<file path="config.mk">
export PLATFORM = asap7
export DESIGN_NAME = load_store_unit
export DESIGN_NICKNAME = d
export VERILOG_FILES = /design/src/rtl/load_store_unit.sv
export SDC_FILE = /design/constraint.sdc
export NUM_CORES = 1
export LEC_CHECK = 0
export ABC_AREA = 1
export BUFFER_PORTS_ARGS = -buffer_cell BUFx2_ASAP7_75t_R
export CAP_MARGIN = 20
export CORE_MARGIN = 0.75
export CORE_UTILIZATION = 35
export CORNER = BC
export CTS_CLUSTER_DIAMETER = 15
export DETAILED_ROUTE_END_ITERATION = 16
export PLACE_DENSITY_LB_ADDON = 0.25
export SYNTH_ARGS = -nofsm -noshare
export SYNTH_HDL_FRONTEND = slang
export SYNTH_SLANG_ARGS = --single-unit
</file>
<file path="constraint.sdc">
# times in ps, capacitances in fF
create_clock -name clk -period 495 [get_ports clk]
set_clock_uncertainty 15 [all_clocks]
set_input_delay 49.5 -clock clk [delete_from_list [all_inputs] [get_ports clk]]
set_output_delay 49.5 -clock clk [all_outputs]
set_load 5 [all_outputs]
</file>
<file path="src/rtl/load_store_unit.sv">
// RV32I load/store unit: sequences single-port data memory accesses, performing
// load extension and halfword-store read-modify-write, with a per-phase timeout.
module load_store_unit #(
    parameter int DATA_WIDTH = 32,
    parameter int ADDR_WIDTH = 32,
    parameter int TIMEOUT    = 16
) (
    input  logic                  clk,
    input  logic                  rst_n,
    input  logic                  req_valid,
    output logic                  req_ready,
    input  logic                  req_we,
    input  logic [2:0]            req_funct3,
    input  logic [ADDR_WIDTH-1:0] req_addr,
    input  logic [DATA_WIDTH-1:0] req_wdata,
    output logic                  resp_valid,
    output logic [DATA_WIDTH-1:0] resp_rdata,
    output logic                  resp_err,
    output logic                  busy,
    output logic [ADDR_WIDTH-1:0] mem_addr,
    output logic                  mem_we,
    output logic [2:0]            mem_ctrl,
    output logic                  mem_read,
    output logic [DATA_WIDTH-1:0] mem_wd,
    input  logic [DATA_WIDTH-1:0] mem_rd,
    input  logic                  mem_ready
);
    localparam int CW = ($clog2(TIMEOUT) > 8) ? $clog2(TIMEOUT) : 8;
    localparam logic [CW-1:0] CNT_LAST = CW'(TIMEOUT - 1);

    typedef enum logic [2:0] {IDLE, RD, WR, RMW_RD, RMW_WR, RESP} state_t;

    state_t                state_q, state_d;
    logic [CW-1:0]         cnt_q, cnt_d;
    logic                  err_q, err_d;
    logic [2:0]            funct3_q;
    logic [ADDR_WIDTH-1:0] addr_q;
    logic [DATA_WIDTH-1:0] wdata_q;
    logic [DATA_WIDTH-1:0] rdata_q;
    logic [DATA_WIDTH-1:0] load_data;
    logic                  accept;
    logic                  illegal;

    assign accept = (state_q == IDLE) && req_valid;

    always_comb begin
        if (req_we) illegal = req_funct3[2] | (req_funct3[1] & req_funct3[0]);
        else        illegal = (req_funct3 == 3'b011) || (req_funct3[2:1] == 2'b11);
    end

    always_comb begin
        case (funct3_q)
            3'b000:  load_data = {{(DATA_WIDTH-8){mem_rd[7]}}, mem_rd[7:0]};
            3'b100:  load_data = {{(DATA_WIDTH-8){1'b0}}, mem_rd[7:0]};
            3'b001:  load_data = {{(DATA_WIDTH-16){mem_rd[15]}}, mem_rd[15:0]};
            3'b101:  load_data = {{(DATA_WIDTH-16){1'b0}}, mem_rd[15:0]};
            default: load_data = mem_rd;
        endcase
    end

    // The store halfword is overwritten in place by the merged word, so the write phase just replays wdata_q.
    always_ff @(posedge clk) begin
        if (!rst_n) begin
            state_q  <= IDLE;
            cnt_q    <= '0;
            err_q    <= 1'b0;
            funct3_q <= 3'b000;
            addr_q   <= '0;
            wdata_q  <= '0;
            rdata_q  <= '0;
        end else begin
            state_q <= state_d;
            cnt_q   <= cnt_d;
            err_q   <= err_d;
            if (accept) begin
                funct3_q <= req_funct3;
                addr_q   <= req_addr;
                wdata_q  <= req_wdata;
            end
            if (state_q == RD && mem_ready)
                rdata_q <= load_data;
            if (state_q == RMW_RD && mem_ready)
                wdata_q <= {mem_rd[DATA_WIDTH-1:16], wdata_q[15:0]};
        end
    end

    always_comb begin
        state_d = state_q;
        cnt_d   = cnt_q;
        err_d   = err_q;
        case (state_q)
            IDLE: begin
                if (req_valid) begin
                    cnt_d = '0;
                    err_d = 1'b0;
                    if (illegal) begin
                        state_d = RESP;
                        err_d   = 1'b1;
                    end else if (!req_we)                 state_d = RD;
                    else if (req_funct3 == 3'b001)        state_d = RMW_RD;
                    else                                  state_d = WR;
                end
            end
            RD, WR, RMW_RD, RMW_WR: begin
                if (mem_ready) begin
                    state_d = (state_q == RMW_RD) ? RMW_WR : RESP;
                    cnt_d   = '0;
                end else if (cnt_q == CNT_LAST) begin
                    state_d = RESP;
                    err_d   = 1'b1;
                end else begin
                    cnt_d = cnt_q + 1'b1;
                end
            end
            RESP:    state_d = IDLE;
            default: state_d = IDLE;
        endcase
    end

    always_comb begin
        req_ready  = (state_q == IDLE);
        busy       = (state_q != IDLE);
        resp_valid = (state_q == RESP);
        resp_err   = (state_q == RESP) && err_q;
        resp_rdata = rdata_q;
        mem_addr   = '0;
        mem_we     = 1'b0;
        mem_read   = 1'b0;
        mem_ctrl   = 3'b000;
        mem_wd     = '0;
        case (state_q)
            RD, RMW_RD: begin
                mem_read = 1'b1;
                mem_ctrl = 3'b010;
                mem_addr = addr_q;
            end
            WR, RMW_WR: begin
                mem_we   = 1'b1;
                mem_addr = addr_q;
                mem_wd   = wdata_q;
                mem_ctrl = (state_q == WR && funct3_q == 3'b000) ? 3'b000 : 3'b010;
            end
            default: ;
        endcase
    end
endmodule
</file>
==> results.md, run 1 <==
* Run status: finished, final reports clean
* Critical Path, Cell by Cell: NAND2x1 > OAI21x1 > INVx2 > NOR2x1 > BUFx2
* Synth unique cells at 32
* Async S/R FF share, synth at 0
* Type of element capturing the critical path: output pin
* Synth top area cells: DFFHQNx1_ASAP7_75t_R, NAND2x1_ASAP7_75t_R, NOR2x1_ASAP7_75t_R, OA211x2_ASAP7_75t_R, AOI21x1_ASAP7_75t_R
* Total number of clock tree sinks at 111
* Gate count after technology mapping at 614
* Final period utilization at 0.742
* Static leakage at 62.2 nW
* Slowest cell on the critical path: DFFHQNx1_ASAP7_75t_R
* GR Util M2 at 0.198
* Core Rows at 55
* Actual transition at the worst max-transition pin at 205 ps
* Final-report max-slew violation count at 0
* Clock input transition at the sequential cells of the worst setup and hold paths at 26 ps
* Power density relative to cell area at 16500 mW/mm^2
* Number of input and output port buffers inserted at 206
* Post-route DRC at 0
* Worst EP required at 431 ps
* Detail-routed via count per cell at 6.22
* Vias in the first global route at 6261
* Starting density of the core at 0.357
* Most used standard cells in the synthesized netlist: DFFHQNx1_ASAP7_75t_R, NAND2x1_ASAP7_75t_R, NOR2x1_ASAP7_75t_R, INVx1_ASAP7_75t_R, OA211x2_ASAP7_75t_R
* Final TNS setup at 0 ps
* Combined buffer and inverter count along the critical path at 2
* Setup fix buffers added after clock tree synthesis at 0
* Top flip-flop cell by instance count after synthesis: DFFHQNx1_ASAP7_75t_R
* Area added between synthesis and finish at 32.2%
* Top cell type's share of synthesized area at 0.404
* Pin count of the biggest net entering global routing at 67
* Number of hold buffers added after cts at 111
* Clock tree from TritonCTS: done
* Number of nets in the layout at 1012
* Wire length of the first global-routing pass at 3.04 mm
* Post-layout util at 0.472
* RSZ-0062 raised after global routing: false
* Top-count cell post-synth: DFFHQNx1_ASAP7_75t_R
* 1st-iter DRT viols at 89
* WL per Instance at 1.84 microns
* Area of the die at 277 sq um
* Buffers from clock root to sink, at most at 2
* Insertion delay of the later-clocked pin in the worst-skew pair at 51 ps
* Number of cells upsized or downsized after cts at 0
* Normalized max-slew margin at 0.358
* Number of hold-slack violations in the final timing report at 0
* Worst setup margin at 128 ps
* Count of max-cap constraint violations at 0
* Critical Setup Path Class: reg -> out
* Final worst path period need at 367 ps
* CP delay by family, top: buffers and inverters
* Root Buffer: BUFx4_ASAP7_75t_R
* Total standard cell area after synthesis at 80.2 sq um
* Share of final-layout standard cells stronger than drive strength 1 at 0.474
* CP max stage delay at 69 ps
* Sum of net half-perimeters after detailed placement at 1.35 mm
* First-pass detailed-route iteration total at 3
* Total via count in the routed design at 6365
* Crit-path max FO at 35
* M3 Usage GRT at 0.153
* Yosys top cell by area: DFFHQNx1_ASAP7_75t_R
* Routed Antenna Nets at 0
* Number of warnings printed during yosys synthesis at 1
* Total Wirelength at 1.88 mm
* Syn_area_per_cell at 0.131 sq um
* Most crowded layer after global routing: M2
* Number of flip-flops and latches in the synthesized netlist at 111
* Height of the die at 16.6 microns
* Clock H-tree levels at 3
* Diode insertion count for antenna repair at 0
* Global Route Usage Sum at 0.0832
* Type of the most critical hold path: in -> reg
* Arrival time at the worst endpoint at 303 ps
* Maximum clock frequency at 2.72 GHz
* Share of the yosys chip area belonging to registers at 0.404
* TritonCTS buffer count at 9
* Placeable core region at 225 sq um
* Count of endpoints failing setup in the final report at 0
* Gr ovfl total at 0
* Type of origin of the critical path: flop
* Placement-stage worst setup slack at 193 ps
* Global routing usage on M4 at 0.0333
* Routability congestion estimate from global placement at 0.570
* Ports placed on the boundary at 209
* Chip width at 16.6 microns
* Highest ir drop seen on vdd at 3.89 mV
-- area by class of cell --
cell class	count	area, sq um
Clock inverter	6	1.33
Tap cell	110	3.21
Inverter	75	3.43
Sequential cell	111	32.4
Fill cell	1169	119
Clock buffer	10	1.36
Timing Repair Buffer	323	23.6
Tie cell	2	0.0875
Multi-Input combinational cell	386	40.5
-- logic make-up after synthesis --
logic type,count (synthesis),share of synthesized area
DFF,111,0.404
other,1,0.000546
xor gates and xnor gates,6,0.0120
buffers and inverters,116,0.0899
AOI/OAI and AO/OA,177,0.262
and+or+nand+nor,203,0.231
-- power breakdown --
part / internal, mW / switching [mW] / total [mW] / leakage [nW]
combinational: 0.349 / 0.576 / 0.925 / 42.4
clock: 0.0833 / 0.133 / 0.216 / 1.71
sequential: 0.519 / 0.0864 / 0.605 / 18.1
total: 0.952 / 0.795 / 1.75 / 62.2
-- path summary, 6_finish.rpt --
check,end,depth (start not counted),start,slack (ps)
setup / recovery,mem_addr[2],5,state_q[2],128
setup reg to reg,addr_q[2],5,state_q[2],191
hold / removal,wdata_q[1],2,req_wdata[1],3
hold reg to reg,resp_rdata[15],1,resp_rdata[15],29
-- stage by stage --
step	power (mW)	cells	hold WS, ps	area [sq um]
6_report	1.75	1023	3.46	106
3_3_place_gp	1.51	895	27.4	95.1
3_5_place_dp	1.51	895	26.9	95.1
4_1_cts	1.75	1022	0.631	106
5_1_grt	1.81	1023	0.131	106
2_1_floorplan	1.37	615	25.6	80.2
-- cells in the final DEF, fill, tap and decap left out, types with 3 or more instances in the layout --
cell type,instances
BUFx2_ASAP7_75t_R,318
DFFHQNx1_ASAP7_75t_R,111
NAND2x1_ASAP7_75t_R,98
NOR2x1_ASAP7_75t_R,82
INVx1_ASAP7_75t_R,69
OA211x2_ASAP7_75t_R,49
AOI21x1_ASAP7_75t_R,44
OA21x2_ASAP7_75t_R,21
OAI21x1_ASAP7_75t_R,20
AO21x1_ASAP7_75t_R,18
AOI22x1_ASAP7_75t_R,16
BUFx4_ASAP7_75t_R,9
AOI221x1_ASAP7_75t_R,8
XOR2x2_ASAP7_75t_R,5
AND3x1_ASAP7_75t_R,5
BUFx3_ASAP7_75t_R,5
NOR2x2_ASAP7_75t_R,4
NAND2x2_ASAP7_75t_R,3
INVx3_ASAP7_75t_R,3
INVx2_ASAP7_75t_R,3
AND2x2_ASAP7_75t_R,3
-- flip-flops by register name, indices dropped and copies added (netlist names) --
register and flops:
wdata_q 32, state_q 3, funct3_q 3, resp_rdata 32
err_q 1, cnt_q 8, addr_q 32
-- layer usage --
layer / vias up / wire length, microns
M1: 2586 / -
M2: 3298 / 778
M3: 383 / 839
M4: 98 / 197
M5: 0 / 68
M6: 0 / 0
M7: - / 0
(Power assumes the default switching activity.)
==> run 2, diff against run 1 <==
Settings changed: ABC_AREA 1 to 0.
Clock period 495 ps to 320 ps, I/O delays scaled along.
==> results.md, run 2 <==
* Actual transition at the worst max-transition pin at 98.6 ps (was 205 ps)
* Final TNS setup at 0 ps (unchanged)
* Slowest cell on the critical path: DFFHQNx2_ASAP7_75t_R (was DFFHQNx1_ASAP7_75t_R)
* Total standard cell area after synthesis at 76.7 sq um (was 80.2 sq um)
* Share of final-layout standard cells stronger than drive strength 1 at 0.589 (was 0.474)
* 1st-iter DRT viols at 150 (was 89)
* Power density relative to cell area at 22500 mW/mm^2 (was 16500 mW/mm^2)
* Number of nets in the layout at 1031 (was 1012)
* Pin count of the biggest net entering global routing at 55 (was 67)
* Ports placed on the boundary at 209 (unchanged)
* CP max stage delay at 62 ps (was 69 ps)
* Sum of net half-perimeters after detailed placement at 1.37 mm (was 1.35 mm)
* Top cell type's share of synthesized area at 0.422 (was 0.404)
* Count of max-cap constraint violations at 0 (unchanged)
* Routed Antenna Nets at 0 (unchanged)
* Global Route Usage Sum at 0.0882 (was 0.0832)
* Root Buffer: BUFx4_ASAP7_75t_R (unchanged)
* Placeable core region at 215 sq um (was 225 sq um)
* Launching element of the worst setup path: state_q[0] (was state_q[2])
* Cell internal pwr at 1.40 mW (was 952 uW)
* Number of hold-slack violations in the final timing report at 0 (unchanged)
* Routability congestion estimate from global placement at 0.542 (was 0.570)
* Combined buffer and inverter count along the critical path at 2 (unchanged)
* Clock tree from TritonCTS: done (unchanged)
* Number of instances on the worst hold path at 4 (was 2)
* Top-count cell post-synth: DFFHQNx1_ASAP7_75t_R (unchanged)
* Final worst path period need at 305 ps
* Cell area after layout at 106 sq um (about the same)
* Clock H-tree levels at 3 (unchanged)
* Type of the most critical hold path: in -> reg (unchanged)
* Number of input and output port buffers inserted at 206 (unchanged)
* Normalized max-slew margin at 0.692 (was 0.358)
* Worst R2R Start: state_q[2] (unchanged)
* WL per Instance at 1.85 microns (was 1.84 microns)
* Number of flip-flops and latches in the synthesized netlist at 111 (unchanged)
* Syn_area_per_cell at 0.130 sq um (was 0.131 sq um)
* Stages on the worst setup path at 5 (unchanged)
* Total Wirelength at 1.93 mm (was 1.88 mm)
* Highest ir drop seen on vdd at 6.87 mV (was 3.89 mV)
* Height of the die at 16.3 microns (was 16.6 microns)
* Placement-stage worst setup slack at 59.8 ps (was 193 ps)
* Detail-routed via count per cell at 6.40 (was 6.22)
* Chip width at 16.3 microns (was 16.6 microns)
* Critical Setup Path Class: reg -> out (unchanged)
* First-pass detailed-route iteration total at 3 (unchanged)
* Most frequent standard cell in the layout excluding fill and tap cells: BUFx2_ASAP7_75t_R (unchanged)
* Placed Area at 92.0 sq um (was 95.1 sq um)
* Count of endpoints failing setup in the final report at 0 (unchanged)
* Area of the die at 266 sq um (was 277 sq um)
* Arrival time at the worst endpoint at 258 ps (was 303 ps)
* Most used standard cells in the synthesized netlist: DFFHQNx1_ASAP7_75t_R, OA211x2_ASAP7_75t_R, NOR2x1_ASAP7_75t_R, NAND2x1_ASAP7_75t_R, INVx1_ASAP7_75t_R (was DFFHQNx1_ASAP7_75t_R, NAND2x1_ASAP7_75t_R, NOR2x1_ASAP7_75t_R, INVx1_ASAP7_75t_R, OA211x2_ASAP7_75t_R)
* Yosys top cell by area: DFFHQNx1_ASAP7_75t_R (unchanged)
* Type of origin of the critical path: flop (unchanged)
* Minimum hold slack at 4.23 ps (was 3.46 ps)
* Filler Cells Inserted at 1071 (was 1169)
* Async S/R FF share, synth at 0 (unchanged)
* Endpoint of the most critical setup path: mem_addr[4] (was mem_addr[2])
* CP delay by family, top: flip-flops (was buffers and inverters)
* Worst setup margin at 14.7 ps (was 128 ps)
* Portion of total power attributed to sequential cells at 0.357 (was 0.347)
* Final period utilization at 0.954
* Vias in the first global route at 6637 (was 6261)
* Diode insertion count for antenna repair at 0 (unchanged)
* Switching Fraction at 0.412 (was 0.455)
* Part of the power in combinational logic at 0.506 (was 0.530)
* Top flip-flop cell by instance count after synthesis: DFFHQNx1_ASAP7_75t_R (unchanged)
* FF-to-FF path depth at 6 (was 5)
* RSZ-0062 raised after global routing: false (unchanged)
* Starting density of the core at 0.357 (about the same)
* Core Rows at 54 (was 55)
* Critical Path, Cell by Cell: NAND2x1 > XNOR2x2 > BUFx3 > NOR2x1 > BUFx2 (was NAND2x1 > OAI21x1 > INVx2 > NOR2x1 > BUFx2)
* Post-layout util at 0.492 (was 0.472)
* Gate count after technology mapping at 591 (was 614)
* Synth top area cells: DFFHQNx1_ASAP7_75t_R, OA211x2_ASAP7_75t_R, NOR2x1_ASAP7_75t_R, NAND2x1_ASAP7_75t_R, AO21x1_ASAP7_75t_R (was DFFHQNx1_ASAP7_75t_R, NAND2x1_ASAP7_75t_R, NOR2x1_ASAP7_75t_R, OA211x2_ASAP7_75t_R, AOI21x1_ASAP7_75t_R)
* Maximum clock frequency at 3.28 GHz
* Worst EP required at 273 ps (was 431 ps)
* Insertion delay of the later-clocked pin in the worst-skew pair at 50 ps (was 51 ps)
* Post-route DRC at 0 (unchanged)
* Gr ovfl total at 0 (unchanged)
* Commonest non-fill, non-tap cells in the layout: BUFx2_ASAP7_75t_R, DFFHQNx1_ASAP7_75t_R, OA211x2_ASAP7_75t_R (was BUFx2_ASAP7_75t_R, DFFHQNx1_ASAP7_75t_R, NAND2x1_ASAP7_75t_R)
* Share of the yosys chip area belonging to registers at 0.422 (was 0.404)
* Type of element capturing the critical path: output pin (unchanged)
* Area added between synthesis and finish at 38.1% (was 32.2%)
* Part of the power in the clock network at 0.137 (was 0.124)
* Number of warnings printed during yosys synthesis at 1 (unchanged)
* Run status: finished, final reports clean (unchanged)
* Setup fix buffers added after clock tree synthesis at 0 (unchanged)
* TritonCTS buffer count at 9 (unchanged)
* Final-report max-slew violation count at 0 (unchanged)
* Wire length of the first global-routing pass at 3.08 mm (was 3.04 mm)
* Switching power of the nets at 979 uW (was 795 uW)
* Synth unique cells at 32 (unchanged)
* Reg2Reg Capture Point: addr_q[13] (was addr_q[2])
* Buffers from clock root to sink, at most at 2 (unchanged)
* Setup slack of the worst register-to-register path at 73 ps (was 191 ps)
* Crit-path max FO at 13 (was 35)
* Static leakage at 65.6 nW (was 62.2 nW)
* Total number of clock tree sinks at 111 (unchanged)
* Clock input transition at the sequential cells of the worst setup and hold paths at 24 ps (was 26 ps)
* Total via count in the routed design at 6654 (was 6365)
## run 2: cells by family after synthesis
family                 Yosys count  synth area share
AO/OA/AOI/OAI                  179             0.254
XOR/XNOR                         3           0.00628
buffers and inverters           97            0.0799
flip-flops                     111             0.422
other                            1          0.000571
AND/OR/NAND/NOR                200             0.237
## run 2: power groups by stage
stage                     sequential (mW)  combinational [mW]  clock [mW]
after global placement              0.869                1.14           0
after detailed placement            0.868                1.15           0
after global routing                0.856                1.26       0.347
final                               0.848                1.20       0.327
after floorplan                     0.846               0.982           0
after CTS                           0.847                1.20       0.332
## run 2: how the worst min path moves through the flow
stage,startpoint,endpoint
floorplan,req_addr[0],addr_q[0]
global placement,cnt_q[3],cnt_q[3]
detailed placement,cnt_q[3],cnt_q[3]
CTS,rst_n,cnt_q[3]
global route,req_funct3[0],funct3_q[0]
finish,req_funct3[0],funct3_q[0]
## run 2: routing by layer
layer	wire length, microns	track usage	part of all wire	vias up
M5	121	0.0362	0.063	0
M7	0	0	0	-
M2	748	0.192	0.39	3466
M1	-	-	-	2683
M3	869	0.169	0.45	393
M6	0	0	0	0
M4	186	0.0359	0.097	112
## run 2: cell type report
class	count	area, sq um	share of cell area
multi-input cells	382	38.1	0.360
flip-flops and latches	111	32.4	0.306
repair buffers	371	27.4	0.258
well taps	108	3.15	0.0298
inverters	50	2.29	0.0216
clock buffers	11	1.47	0.0139
clock inverters	5	0.962	0.00909
tie cells	2	0.0875	0.000827
## run 2: tightest hold or removal path, cell delays in order
cell and delay, ps:
BUFx2_ASAP7_75t_R 13, INVx1_ASAP7_75t_R 9, NAND2x1_ASAP7_75t_R 6, OA211x2_ASAP7_75t_R 23
## run 2: metrics by stage
stage / power [mW] / cells
5_1_grt: 2.46 / 1040
2_1_floorplan: 1.83 / 592
3_5_place_dp: 2.01 / 868
4_1_cts: 2.38 / 1040
3_3_place_gp: 2.01 / 868
6_report: 2.38 / 1040
## run 2: repair_timing
item,CTS,global route
endpoints found under the hold margin,98,0
endpoints found under the setup margin,0,36
gates resized for setup,0,2
hold buffers,156,0
